==> src/rtl/seg_pkg.sv <==
// Shared constants for the multiplexed 7-segment scan driver.
// Segment codes are active-low, bit7 = dp, bits6..0 = g..a.
package seg_pkg;

   typedef enum logic {
      ST_IDLE,
      ST_CONV
   } conv_state_e;

   localparam int NUM_DIGITS = 6;

   localparam int DIG_SEC_U = 0;
   localparam int DIG_SEC_T = 1;
   localparam int DIG_MIN_U = 2;
   localparam int DIG_MIN_T = 3;
   localparam int DIG_HR_U  = 4;
   localparam int DIG_HR_T  = 5;

   localparam logic [7:0] SEG_0     = 8'hC0;
   localparam logic [7:0] SEG_1     = 8'hF9;
   localparam logic [7:0] SEG_2     = 8'hA4;
   localparam logic [7:0] SEG_3     = 8'hB0;
   localparam logic [7:0] SEG_4     = 8'h99;
   localparam logic [7:0] SEG_5     = 8'h92;
   localparam logic [7:0] SEG_6     = 8'h82;
   localparam logic [7:0] SEG_7     = 8'hF8;
   localparam logic [7:0] SEG_8     = 8'h80;
   localparam logic [7:0] SEG_9     = 8'h90;
   localparam logic [7:0] SEG_MINUS = 8'hBF;
   localparam logic [7:0] SEG_OFF   = 8'hFF;
   localparam logic [5:0] SEL_OFF   = 6'h3F;

   // Display digit value reserved for "field out of range".
   localparam logic [3:0] DIG_MINUS  = 4'hA;
   localparam logic [3:0] CONV_STEPS = 4'd8;

   function automatic logic [7:0] seg_code(input logic [3:0] dig);
      case (dig)
         4'd0:      seg_code = SEG_0;
         4'd1:      seg_code = SEG_1;
         4'd2:      seg_code = SEG_2;
         4'd3:      seg_code = SEG_3;
         4'd4:      seg_code = SEG_4;
         4'd5:      seg_code = SEG_5;
         4'd6:      seg_code = SEG_6;
         4'd7:      seg_code = SEG_7;
         4'd8:      seg_code = SEG_8;
         4'd9:      seg_code = SEG_9;
         DIG_MINUS: seg_code = SEG_MINUS;
         default:   seg_code = SEG_OFF;
      endcase
   endfunction

endpackage

==> src/rtl/bin_to_bcd.sv <==
// Iterative 8-bit binary to BCD (shift-add-3): load_i captures bin_i, each step_i shifts one bit, result valid after 8 steps.
// No backpressure; the hundreds digit is kept only to flag values above 99.
module bin_to_bcd (
   input  logic       clk,
   input  logic       rst,
   input  logic       load_i,
   input  logic       step_i,
   input  logic [7:0] bin_i,
   output logic [3:0] tens_o,
   output logic [3:0] units_o,
   output logic       ovf_o
);

   logic [7:0]  bin_q, bin_d;
   logic [11:0] bcd_q, bcd_d, bcd_adj;

   always_comb begin
      bin_d   = bin_q;
      bcd_d   = bcd_q;
      bcd_adj = bcd_q;
      for (int i = 0; i < 3; i++) begin
         if (bcd_q[i*4 +: 4] >= 4'd5) begin
            bcd_adj[i*4 +: 4] = bcd_q[i*4 +: 4] + 4'd3;
         end
      end
      if (load_i) begin
         bin_d = bin_i;
         bcd_d = '0;
      end else if (step_i) begin
         {bcd_d, bin_d} = {bcd_adj, bin_q} << 1;
      end
   end

   always_ff @(posedge clk or posedge rst) begin
      if (rst) begin
         bin_q <= '0;
         bcd_q <= '0;
      end else begin
         bin_q <= bin_d;
         bcd_q <= bcd_d;
      end
   end

   assign tens_o  = bcd_q[7:4];
   assign units_o = bcd_q[3:0];
   assign ovf_o   = (bcd_q[11:8] != 4'd0);

endmodule

==> src/rtl/seg_scan_driver.sv <==
// Six-digit HH:MM:SS 7-segment scan driver with anti-ghost blanking; sel/seg registered one cycle after registered sel_gen.
// No backpressure: digit timing is set entirely by sel_gen, display digits refresh 9 edges after each frame start.
module seg_scan_driver
   import seg_pkg::*;
#(
   parameter logic [15:0] BLANK_CYC = 16'd49,
   parameter logic [5:0]  DP_MASK   = 6'b010_100
) (
   input  logic       clk,
   input  logic       rst,
   input  logic [7:0] hours,
   input  logic [7:0] minutes,
   input  logic [7:0] seconds,
   input  logic [5:0] sel_gen,
   output logic [5:0] sel,
   output logic [7:0] seg
);

   logic [5:0]  sel_gen_q;
   logic [15:0] blank_cnt_q, blank_cnt_d;
   logic [5:0]  sel_q, sel_d;
   logic [7:0]  seg_q, seg_d;
   conv_state_e state_q;
   logic [3:0]  step_cnt_q;
   logic [3:0]  disp_q [NUM_DIGITS];

   logic        digit_chg, frame_start, conv_step;
   logic        sel_onehot, blank, cur_dp;
   logic [3:0]  cur_dig;
   logic [7:0]  cur_code;
   logic [3:0]  hr_t, hr_u, mn_t, mn_u, sc_t, sc_u;
   logic        hr_ovf, mn_ovf, sc_ovf;

   assign digit_chg   = (sel_gen != sel_gen_q);
   assign frame_start = digit_chg && (sel_gen == 6'b000_001);
   assign conv_step   = (state_q == ST_CONV) && (step_cnt_q != CONV_STEPS);

   bin_to_bcd u_bcd_hr (
      .clk    (clk),
      .rst    (rst),
      .load_i (frame_start),
      .step_i (conv_step),
      .bin_i  (hours),
      .tens_o (hr_t),
      .units_o(hr_u),
      .ovf_o  (hr_ovf)
   );

   bin_to_bcd u_bcd_mn (
      .clk    (clk),
      .rst    (rst),
      .load_i (frame_start),
      .step_i (conv_step),
      .bin_i  (minutes),
      .tens_o (mn_t),
      .units_o(mn_u),
      .ovf_o  (mn_ovf)
   );

   bin_to_bcd u_bcd_sc (
      .clk    (clk),
      .rst    (rst),
      .load_i (frame_start),
      .step_i (conv_step),
      .bin_i  (seconds),
      .tens_o (sc_t),
      .units_o(sc_u),
      .ovf_o  (sc_ovf)
   );

   // A new frame start always wins, so a restarted conversion never publishes stale digits.
   always_ff @(posedge clk or posedge rst) begin
      if (rst) begin
         state_q    <= ST_IDLE;
         step_cnt_q <= '0;
         for (int i = 0; i < NUM_DIGITS; i++) begin
            disp_q[i] <= '0;
         end
      end else if (frame_start) begin
         state_q    <= ST_CONV;
         step_cnt_q <= '0;
      end else if (state_q == ST_CONV) begin
         if (step_cnt_q == CONV_STEPS) begin
            state_q           <= ST_IDLE;
            disp_q[DIG_HR_T]  <= hr_ovf ? DIG_MINUS : hr_t;
            disp_q[DIG_HR_U]  <= hr_ovf ? DIG_MINUS : hr_u;
            disp_q[DIG_MIN_T] <= mn_ovf ? DIG_MINUS : mn_t;
            disp_q[DIG_MIN_U] <= mn_ovf ? DIG_MINUS : mn_u;
            disp_q[DIG_SEC_T] <= sc_ovf ? DIG_MINUS : sc_t;
            disp_q[DIG_SEC_U] <= sc_ovf ? DIG_MINUS : sc_u;
         end else begin
            step_cnt_q <= step_cnt_q + 4'd1;
         end
      end
   end

   // Blanking covers the change edge itself plus BLANK_CYC counted cycles.
   always_comb begin
      cur_dig = '0;
      cur_dp  = 1'b0;
      for (int i = 0; i < NUM_DIGITS; i++) begin
         if (sel_gen_q[i]) begin
            cur_dig = disp_q[i];
            cur_dp  = DP_MASK[i];
         end
      end
      cur_code    = seg_code(cur_dig);
      sel_onehot  = (sel_gen_q != 6'd0) && ((sel_gen_q & (sel_gen_q - 6'd1)) == 6'd0);
      blank       = digit_chg || (blank_cnt_q != 16'd0) || !sel_onehot;
      sel_d       = blank ? SEL_OFF : ~sel_gen_q;
      seg_d       = blank ? SEG_OFF : {cur_code[7] & ~cur_dp, cur_code[6:0]};
      blank_cnt_d = digit_chg ? BLANK_CYC :
                    ((blank_cnt_q != 16'd0) ? blank_cnt_q - 16'd1 : blank_cnt_q);
   end

   always_ff @(posedge clk or posedge rst) begin
      if (rst) begin
         sel_gen_q   <= '0;
         blank_cnt_q <= BLANK_CYC;
         sel_q       <= SEL_OFF;
         seg_q       <= SEG_OFF;
      end else begin
         sel_gen_q   <= sel_gen;
         blank_cnt_q <= blank_cnt_d;
         sel_q       <= sel_d;
         seg_q       <= seg_d;
      end
   end

   assign sel = sel_q;
   assign seg = seg_q;

endmodule
==> config.mk <==
export PLATFORM = asap7
export DESIGN_NAME = seg_scan_driver
export DESIGN_NICKNAME = d
export VERILOG_FILES = /design/src/rtl/seg_pkg.sv /design/src/rtl/bin_to_bcd.sv /design/src/rtl/seg_scan_driver.sv
export SDC_FILE = /design/constraint.sdc
export NUM_CORES = 1
export LEC_CHECK = 0
export BUFFER_PORTS_ARGS = -buffer_cell BUFx2_ASAP7_75t_R
export CAP_MARGIN = 10
export CORE_MARGIN = 1
export CORE_UTILIZATION = 50
export CORNER = WC
export CTS_BUF_LIST = BUFx16f_ASAP7_75t_R
export DETAILED_ROUTE_END_ITERATION = 6
export PLACE_DENSITY_LB_ADDON = 0.3
export RECOVER_POWER = 25
export SYNTH_ARGS = -nofsm -noshare
export SYNTH_HDL_FRONTEND = slang
export SYNTH_SLANG_ARGS = --single-unit
==> constraint.sdc <==
# times in ps, capacitances in fF
create_clock -name clk -period 2860 [get_ports clk]
set_clock_uncertainty 15 [all_clocks]
set_input_delay 572 -clock clk [delete_from_list [all_inputs] [get_ports clk]]
set_output_delay 572 -clock clk [all_outputs]
set_load 1 [all_outputs]
### Word level (Yosys, flattened, before mapping)

Memory sizes are Yosys's and may differ from the RTL's.
Index checks and enable logic that the tools add are counted.

* memories kept: 1
* ROM bits: 112
* memory bits (writable): 0
* input port bits: 32
* register bits: 125
* output and inout port bits: 14
* bits in latches: 0

* equal/unequal tests: 5
* muxes and demuxes: 47
* bitwise operators: 5
* magnitude comparators: 9
* $add $sub $neg: 12
* divide/modulo/power cells: 0
* reductions and logical operators: 17
* shift-type cells: 0
* multiply operators: 0

Memory list
* (no name shown): words 16, width 7, read ports 1, clocked after Yosys merged registers in 0, wr ports 0, RTL line seg_pkg.sv:38 `case (dig)`

Operators with widths (count)
* 4-bit two-way mux: 21
* 12-bit two-way mux: 6
* 8-bit two-way mux: 7
* 4-bit by 3-bit greater-or-equal comparator with 1-bit output, second input constant: 9
* 16-bit two-way mux: 2
* 4-bit by 2-bit adder with 4-bit output, second input constant: 6
* 16-bit nonzero test: 1
* 16-bit by 1-bit subtractor with 16-bit output, second input constant: 1
* 4-bit nonzero test: 3
* 3-bit by 2-bit adder with 3-bit output, second input constant: 3
* 3-bit two-way mux: 3
* 1-bit two-way mux: 7
* 6-bit bitwise AND: 1
* 6-bit by 1-bit == test with 1-bit output, second input constant: 1
* 6-bit logical NOT: 1
* 6-bit two-way mux: 1
* 6-bit != test: 1
* 6-bit inverter: 1
* 2-bit nonzero test: 3
* 6-bit nonzero test: 1
* 6-bit by 1-bit subtractor with 6-bit output, second input constant: 1
* 4-bit by 1-bit adder with 4-bit output, second input constant: 1
* 4-bit == test, second input constant: 1
* 4-bit != test, second input constant: 1
* 8 further kinds: 12

### Longest topological paths before layout

Gate-level depths: netlist of run 1.
An unclocked memory read counts as a cell.

* depth in word-level cells: 8
* gate-level depth with buffers: 10
* gate-level depth less buffers: 7

### Hierarchy

A second synthesis of run 1 with hierarchy kept.

* cells, all modules: 726
* area total of the unflattened synthesis: 104.101 µm²

By module, submodules not included
* bin_to_bcd: cells an instance 127, area each 17.583 µm², instances 3, sequential area each 7.582 µm²
* seg_scan_driver: cells an instance 345, area each 51.351 µm², instances 1, sequential area each 24.640 µm²

### Least setup slack after synthesis of run 1

Ideal clock, no wire load.

* path kind: input-to-reg
* start: in sel_gen[2]
* end: reg disp_q[0] (netlist name)
* data arrival time: 930.7 ps
* slack: 1875.2 ps
* stages on the path: 9
* buffers on the path: 2
* cell sequence: XOR2x2 -> AND4x1 -> AND3x1 -> BUFx6f -> NOR3x2 -> OR3x1 -> BUFx3 -> OR3x1 -> OAI21x1

* word-level cells in the longest chain between the ends: 4

RTL lines
* start: declaration: RTL line seg_scan_driver.sv:14 `input logic [5:0] sel_gen,`
* 6-bit != test / 6-bit by 1-bit == test with 1-bit output (equally long branches): RTL line seg_scan_driver.sv:34, seg_scan_driver.sv:35
* 1-bit logical AND (*): RTL line seg_scan_driver.sv:35 `assign frame_start = digit_chg && (sel_gen == 6'b000_001);`
* 1-bit inverter (no line) (*)
* 3-bit AND reduction (no line) (*)
* end signal: indexed assignment: RTL line seg_scan_driver.sv:85 `disp_q[DIG_HR_T] <= hr_ovf ? DIG_MINUS : hr_t;`
* end signal: indexed assignment: RTL line seg_scan_driver.sv:86 `disp_q[DIG_HR_U] <= hr_ovf ? DIG_MINUS : hr_u;`
* end signal: indexed assignment: RTL line seg_scan_driver.sv:87 `disp_q[DIG_MIN_T] <= mn_ovf ? DIG_MINUS : mn_t;`
* end: declaration: RTL line seg_scan_driver.sv:25 `logic [3:0] disp_q [NUM_DIGITS];`

Every way passes the cells marked *; elsewhere a longest branch is shown, timed or not.
A chain may end at the register's enable or synchronous reset.

==> flow_summary.toml, run 1 <==
[layout]
utilization = 0.586
fin_cells = 924
synthToLayoutAreaGrowth_pct = 14.6
register_area_um2 = 47.4
finalInstanceArea_um2 = 113
multi_input_area_um2 = 44.6
drive_gt1_frac = 0.258
num_antenna_cells = 0
nets = 842
fillCellCount = 963

[sta]
setup_viol = 0
timing.final.crit_share = 0.430
hold_violations = 0
report.final.slew_viol_count = 128
setup_tns_ps = 0
slew_headroom = -1.61
rsz0062_at_grt = "false"
max_clock_freq_mhz = 813
fin_crit_ps = 1230
worst_pin_slew_ps = 835

[cts]
cts.path.max_buffers = 2
clock_latency_ps = 82
cts_buffers = 17
cts.sinks = 125
cts_root_buffer = "BUFx16f"
cts_resized = 0
clk_pin_slew_worst_paths_ps = 15
htree_num_levels = 4
tritoncts = "built"
post-cts-setup-buffer-count = 0
cts_hold_buf = 0

[synthesis]
yosysUniqueCellTypes = 30
synth-seq-cells = 125
synth.cell_area_um2 = 98.5
syn_avg_cell_area_um2 = 0.147
synth_common_cells = "DFFASRHQNx1, AO21x1, NAND2x1, INVx1"
synth_cells = 668
yosysMostFrequentCell = "DFFASRHQNx1"
netlist_top_cells_area = "DFFASRHQNx1, AO21x1, NAND2x1"
synthFlopType = "DFFASRHQNx1"
ys_warn_count = 1
yosysSeqAreaShare = 0.481
synthArstFlopShare = 1.00
yosysTopAreaCellShare = 0.481
synth_top_area_cell = "DFFASRHQNx1"

[die]
core.rowCount = 51
die-area_um2 = 257
die_x_um = 16.0
core_um2 = 193
initial_core_util = 0.511
ioPinCount = 46
fp.dieH_um = 16.0

[min_path]
hold_class = "reg -> reg"
hold_depth = 1

[run_status]
outcome = "complete, but fails checks"
violations = "capacitance limit, slew limit"

[global_routing]
grt_pass1_vias = 6027
grt_pass1_wl_um = 2790
grt-ovfl-total = 0
track_usage = 0.0797
grt_max_degree = 69

[route]
viasPerCell = 6.93
drt_first_pass_iters = 4
wl_per_cell_um = 1.77
wl_um = 1640
drt_iter0_drc = 201
m4_length_um = 144
wl_m2_um = 626
vias = 6407
highest_layer = "M5"
drc_errors = 0
ant_nets = 0
wl_m3_um = 850

[power_and_ir_drop]
pwr_density_cell_nw_per_um2 = 1730
p_leak_uw = 1.06
peakVddDrop_mv = 0.688

[critical_path]
critPathKind = "in -> async"
r2r_cells = 9
arrival_ps = 1316
critPathLaunchType = "primary input"
crit_required_ps = 2945
path_max_fanout = 68
reg2reg_slack_ps = 2014
critPathCaptureType = "asynchronous set/reset pin"

[place]
place_congestion = 0.541
port_buffers = 45
dp_cells = 893
postPlaceCellArea_um2 = 107
hpwl_um = 1100

[job]
cap_violations = 1
## worst max-delay path, stage by stage
cell and delay [ps]:
BUFx2 23, INVx1 344, BUFx2 297
## cell usage in the layout, fill, tap and decap left out, drive strengths merged, types with 20 or more instances in the layout
cell type,instances
NAND2,71
OR3,31
INV,68
AND2,23
BUF,69
DFFASRHQN,125
AOI21,26
OR2,21
AO21,72
TIEHI,125
OA211,46
AND3,38
OA21,20
## sequential cells by signal, summed over array words and instances, names as in the netlist
signal,flops
u_bcd_sc.bin_q,8
step_cnt_q,4
seg,8
u_bcd_hr.bcd_q,12
sel_gen_q,6
blank_cnt_q,16
u_bcd_mn.bin_q,8
u_bcd_sc.bcd_q,12
u_bcd_hr.bin_q,8
state_q,1
u_bcd_mn.bcd_q,12
disp_q,24
sel,6
## cell families after synthesis
logic type / Yosys count / synth area share
compound gates: 202 / 0.224
xor+xnor: 22 / 0.0361
buf+inv: 107 / 0.0660
flops: 125 / 0.481
other cells: 1 / 0.000444
simple gates: 211 / 0.192
## report_power, final
| part | leakage, µW | internal, µW | switching, µW | total (µW) |
|---|---|---|---|---|
| clock | 0.131 | 32.7 | 18.0 | 50.8 |
| sequential | 0.315 | 57.8 | 16.1 | 74.2 |
| combinational | 0.614 | 38.6 | 31.1 | 70.4 |
| total | 1.06 | 129 | 65.2 | 195 |
## metrics by stage
step	setup slack, ps	hold slack, ps	total power [µW]
floorplan	1468	62.9	142
global placement	1597	67.0	143
detailed placement	1586	67.0	144
CTS	1665	66.9	196
global route	1598	69.1	202
finish	1630	65.7	195
## per-layer routing
layer,vias up,track usage
M2,3636,0.185
M1,2435,-
M6,0,0
M4,20,0.0304
M5,0,0.0140
M3,316,0.161
M7,-,0
## final timing paths
kind	end	start
setup / recovery	disp_q[3]	rst
hold / removal	disp_q[20]	disp_q[20]
setup reg to reg	disp_q[15]	sel_gen_q[5]
hold reg to reg	disp_q[20]	disp_q[20]
max in group clk	disp_q[15]	sel_gen[2]
min in group asynchronous	u_bcd_sc.bcd_q[10]	rst
## cell type report
type,count,area share
clock buffers,17,0.0483
inverters,54,0.0209
tie cells,125,0.0484
flip-flops and latches,125,0.420
clock inverters,14,0.00749
repair buffers,52,0.0336
multi-input cells,435,0.395
well taps,102,0.0264
(Power assumes the default switching activity.)
==> run 2, diff against run 1 <==
clock period = 1020 ps   (was 2860 ps; I/O delays follow)
==> flow_summary.toml, run 2 (synthesized netlist as in run 1, its figures left out) <==
[min_path]
hold_class = "reg -> reg"

[cts]
post-cts-setup-buffer-count = 0
cts_resized = 0
cts_hold_buf = 0
cts_root_buffer = "BUFx16f"
tritoncts = "built"
cts.sinks = 125
htree_num_levels = 4
clock_latency_ps = 82
cts_buffers = 17
clk_pin_slew_worst_paths_ps = 15
cts.path.max_buffers = 2

[critical_path]
worst_path_max_delay_cell = "DFFASRHQNx1"
crit_chain = "XOR2x2 > AND4x1 > AND3x1 > NOR3x2 > OR3x1 > BUFx2 > AOI21x1"
path_buf_inv = 1
cp_top_family = "simple AND/OR/NAND/NOR gates"
critPathKind = "reg -> reg"
arrival_ps = 696
critPathCaptureType = "flip-flop"
path_max_fanout = 17
cpPeakStageDelay_ps = 148
critPathLaunchType = "flip-flop"
crit_required_ps = 1049

[sta]
report.final.slew_viol_count = 0
timing.final.crit_share = 0.654
hold_violations = 0
worst_pin_slew_ps = 257
worst_hold_slack_ps = 66.6
max_clock_freq_mhz = 1500
rsz0062_at_grt = "false"
slew_headroom = 0.197
setup_tns_ps = 0
setup_viol = 0
fin_crit_ps = 667

[layout]
reg_top3 = "disp_q: 24 flops, blank_cnt_q: 16 flops"
synthToLayoutAreaGrowth_pct = 14.6
top_register = "disp_q"
num_antenna_cells = 0
nets = 843
multi_input_area_um2 = 44.6
drive_gt1_frac = 0.260
largest_reg_flops = 24
register_area_um2 = 47.4
fillCellCount = 951
final_cell_mix = "DFFASRHQNx1, TIEHIx1, AO21x1"

[run_status]
outcome = "finished clean"

[route]
m4_length_um = 130
viasPerCell = 6.89
wl_um = 1640
wl_m3_um = 873
drt_iter0_drc = 254
ant_nets = 0
wl_per_cell_um = 1.77
wl_m2_um = 616
vias = 6363
drc_errors = 0
drt_first_pass_iters = 4

[die]
core.rowCount = 51
die-area_um2 = 257
fp.dieH_um = 16.0
ioPinCount = 46
die_x_um = 16.0
initial_core_util = 0.511
core_um2 = 193

[place]
hpwl_um = 1120
place_congestion = 0.560
port_buffers = 45

[global_routing]
track_usage = 0.0804
grt-ovfl-total = 0
grt_pass1_vias = 6031
grt_max_degree = 74
grt_pass1_wl_um = 2800

[power_and_ir_drop]
pwr_density_cell_nw_per_um2 = 4830
p_leak_uw = 1.06
peakVddDrop_mv = 1.69

[job]
cap_violations = 0
[run 2: cell count changes in the layout (fill, tap and decap cells not counted), sizes merged]
cell and delta:
INV -1, BUF +1
[run 2: worst paths after layout]
check / cells past startpoint / end / from / slack (ps)
hold / removal: 1 / disp_q[12] / disp_q[12] / 67
hold reg to reg: 1 / disp_q[12] / disp_q[12] / 67
setup / recovery: 7 / disp_q[13] / sel_gen_q[5] / 353
setup reg to reg: 7 / disp_q[13] / sel_gen_q[5] / 353
max in group asynchronous: 3 / u_bcd_hr.bcd_q[5] / rst / 604
min in group asynchronous: 2 / u_bcd_sc.bcd_q[9] / rst / 156
[run 2: through the flow]
stage          setup slack (ps)  cell area (µm²)  instances  power, µW  utilization
4_1_cts                     354              113        924        546        0.586
3_3_place_gp                299              107        894        398        0.554
6_report                    353              113        924        545        0.586
5_1_grt                     329              113        924        565        0.586
2_1_floorplan               397              104        792        396            -
3_5_place_dp                292              107        894        404        0.554
[run 2: power by group]
part | switching (µW) | internal (µW)
sequential | 44.8 | 162
combinational | 88.4 | 109
clock | 49.2 | 91.2
total | 182 | 362
[run 2: per-layer routing]
layer | share of wire | vias to the layer above | GRT usage
M5 | 0.0098 | 0 | 0.0144
M1 | - | 2434 | -
M4 | 0.079 | 23 | 0.0302
M3 | 0.53 | 284 | 0.167
M6 | 0 | 0 | 0
M7 | 0 | - | 0
M2 | 0.38 | 3622 | 0.181
[run 2: worst register-to-register path: stages (launching register included)]
cell	delay, ps
DFFASRHQNx1	148
XOR2x2	74
AND4x1	45
AND3x1	70
NOR3x2	57
OR3x1	116
BUFx2	82
AOI21x1	25
[run 2: final cells by class]
| type | count | area share |
|---|---|---|
| Clock inverter | 13 | 0.00671 |
| Multi-Input combinational cell | 435 | 0.395 |
| Timing Repair Buffer | 53 | 0.0343 |
| Sequential cell | 125 | 0.420 |
| Clock buffer | 17 | 0.0483 |
| Tap cell | 102 | 0.0263 |
| Tie cell | 125 | 0.0484 |
| Inverter | 54 | 0.0214 |
==> run 3, diff against run 2 <==
ABC_AREA = 1   (was default)
clock period = 690 ps   (was 1020 ps; I/O delays follow)
==> flow_summary.toml, run 3 <==
[layout]
nets = 877
synthToLayoutAreaGrowth_pct = 17.0
finalInstanceArea_um2 = 116
final_cell_mix = "DFFASRHQNx1, TIEHIx1, INVx1"
drive_gt1_frac = 0.263
reg_top3 = "disp_q: 24 flops, blank_cnt_q: 16 flops"
utilization = 0.603
largest_reg_flops = 24
top_register = "disp_q"
num_antenna_cells = 0

[global_routing]
grt_max_degree = 76
grt_pass1_vias = 6091
grt_pass1_wl_um = 2830
track_usage = 0.0822
grt-ovfl-total = 0

[synthesis]
synthFlopType = "DFFASRHQNx1"
synthArstFlopShare = 1.00
synth.cell_area_um2 = 99.6
netlist_top_cells_area = "DFFASRHQNx1, NOR2x1, OA21x2"
ys_warn_count = 1
synth_compound_area_frac = 0.232
syn_avg_cell_area_um2 = 0.147
synth_comb_area_leader = "compound AO/OA/AOI/OAI gates"
synth_cells = 676
synth_xor_xnor_area_share = 0.0373
yosysTopAreaCellShare = 0.476
yosysUniqueCellTypes = 36
yosysMostFrequentCell = "DFFASRHQNx1"
synth_common_cells = "DFFASRHQNx1, INVx1, NOR2x1, OA21x2, AO21x1"
synth-adder-area-share = 0.00132
synth-seq-cells = 125
synth_top_area_cell = "DFFASRHQNx1"
yosysSeqAreaShare = 0.476
synth-simple-area-share = 0.184

[sta]
hold_violations = 0
slew_headroom = -0.709
fin_crit_ps = 602
max_clock_freq_mhz = 1660
rsz0062_at_grt = "false"
setup_ws_ps = 88.4
worst_pin_slew_ps = 547
setup_tns_ps = 0
report.final.slew_viol_count = 76
setup_viol = 0
timing.final.crit_share = 0.872

[critical_path]
critPathCaptureType = "flip-flop"
critPathLaunchType = "flip-flop"
arrival_ps = 654
path_max_fanout = 29
crit_required_ps = 743
critPathKind = "reg -> reg"

[place]
pre_cts_slack_ps = 71.7
port_buffers = 45
postPlaceCellArea_um2 = 110
hpwl_um = 1200
place_congestion = 0.549

[power_and_ir_drop]
p_leak_uw = 1.13
netSwitchingPower_uw = 270
p_sw_frac = 0.351
p_comb_frac = 0.379
pwr_density_cell_nw_per_um2 = 6600
intPower_uw = 498
p_seq_frac = 0.333
peakVddDrop_mv = 2.42
power_frac_clock = 0.288

[die]
die-area_um2 = 260
core_um2 = 193
fp.dieH_um = 16.1
die_x_um = 16.1
initial_core_util = 0.515
ioPinCount = 46
core.rowCount = 51

[cts]
htree_num_levels = 4
cts.path.max_buffers = 2
post-cts-setup-buffer-count = 0
clk_pin_slew_worst_paths_ps = 16
tritoncts = "built"
cts.sinks = 125
cts_hold_buf = 0
cts_resized = 0
cts_buffers = 17
clock_latency_ps = 82
cts_root_buffer = "BUFx16f"

[route]
wl_um = 1690
ant_nets = 0
vias = 6498
drt_iter0_drc = 100
wl_per_cell_um = 1.76
drt_first_pass_iters = 3
viasPerCell = 6.77
drc_errors = 0

[run_status]
violations = "slew limit"
outcome = "complete, but fails checks"

[min_path]
hold_class = "in -> reg"

[job]
cap_violations = 0
run 3: cell count changes in the layout (fill, tap and decap cells not counted), sizes merged, moves of 16 or more:
cell / delta
INV: +49
OA21: +27
AOI21: -16
AO21: -25
NOR2: +58
OA211: -41
OAI21: +23
AO22: +24
OR2: -20
OR3: -23
NAND2: -32
run 3: area by class of cell:
type	instances	area (µm²)
tie cells	125	5.47
repair buffers	55	4.18
flip-flops and latches	125	47.4
fillers	971	76.8
multi-input cells	420	45.3
inverters	101	4.51
clock inverters	15	1.21
clock buffers	17	5.45
well taps	102	2.97
run 3: stage by stage:
| step | power [µW] | hold slack, ps | cells |
|---|---|---|---|
| floorplan | 517 | 63.3 | 800 |
| global placement | 539 | 66.6 | 928 |
| detailed placement | 546 | 66.9 | 928 |
| CTS | 770 | 48.5 | 960 |
| global route | 795 | 47.7 | 960 |
| finish | 769 | 51.2 | 960 |
run 3: logic make-up (layout without fill, tap and decap cells):
logic type / after synthesis / in the layout
AOI/OAI and AO/OA: 200 / 200
adders and majority gates: 1 / 1
xor gates and xnor gates: 23 / 23
and+or+nand+nor: 196 / 196
other: 1 / 125
DFF: 125 / 125
buffers and inverters: 130 / 188
run 3: power groups by stage:
stage	Clock [µW]	Combinational [µW]	Sequential, µW
finish	222	292	256
floorplan	0	267	250
CTS	224	290	256
detailed placement	0	289	257
global placement	0	283	256
global route	230	306	259
run 3: path summary, 6_finish.rpt:
check | endpoint | slack, ps | from | cells after the start
setup / recovery | u_bcd_sc.bin_q[4] | 88 | sel_gen_q[3] | 10
hold / removal | sel_gen_q[4] | 51 | sel_gen[4] | 1
setup reg to reg | u_bcd_sc.bin_q[4] | 88 | sel_gen_q[3] | 10
hold reg to reg | u_bcd_sc.bin_q[1] | 67 | u_bcd_sc.bin_q[1] | 1
max in group asynchronous | u_bcd_sc.bin_q[1] | 207 | rst | 3
min in group asynchronous | blank_cnt_q[2] | 172 | rst | 2
run 3: critical path, stage by stage (launching register included):
cell         delay, ps
DFFASRHQNx1        134
XNOR2x1             52
OR3x1               50
NOR2x1              25
NAND2x2             30
NAND2x2             38
BUFx3               87
INVx1               64
NAND2x1             30
OA21x2              38
OAI21x1             16
run 3: per-layer routing:
| layer | wire length [µm] | global-route usage | share of wire |
|---|---|---|---|
| M2 | 645 | 0.190 | 0.38 |
| M3 | 867 | 0.167 | 0.51 |
| M4 | 133 | 0.0240 | 0.079 |
| M5 | 45 | 0.0229 | 0.027 |
| M6 | 0 | 0 | 0 |
| M7 | 0 | 0 | 0 |
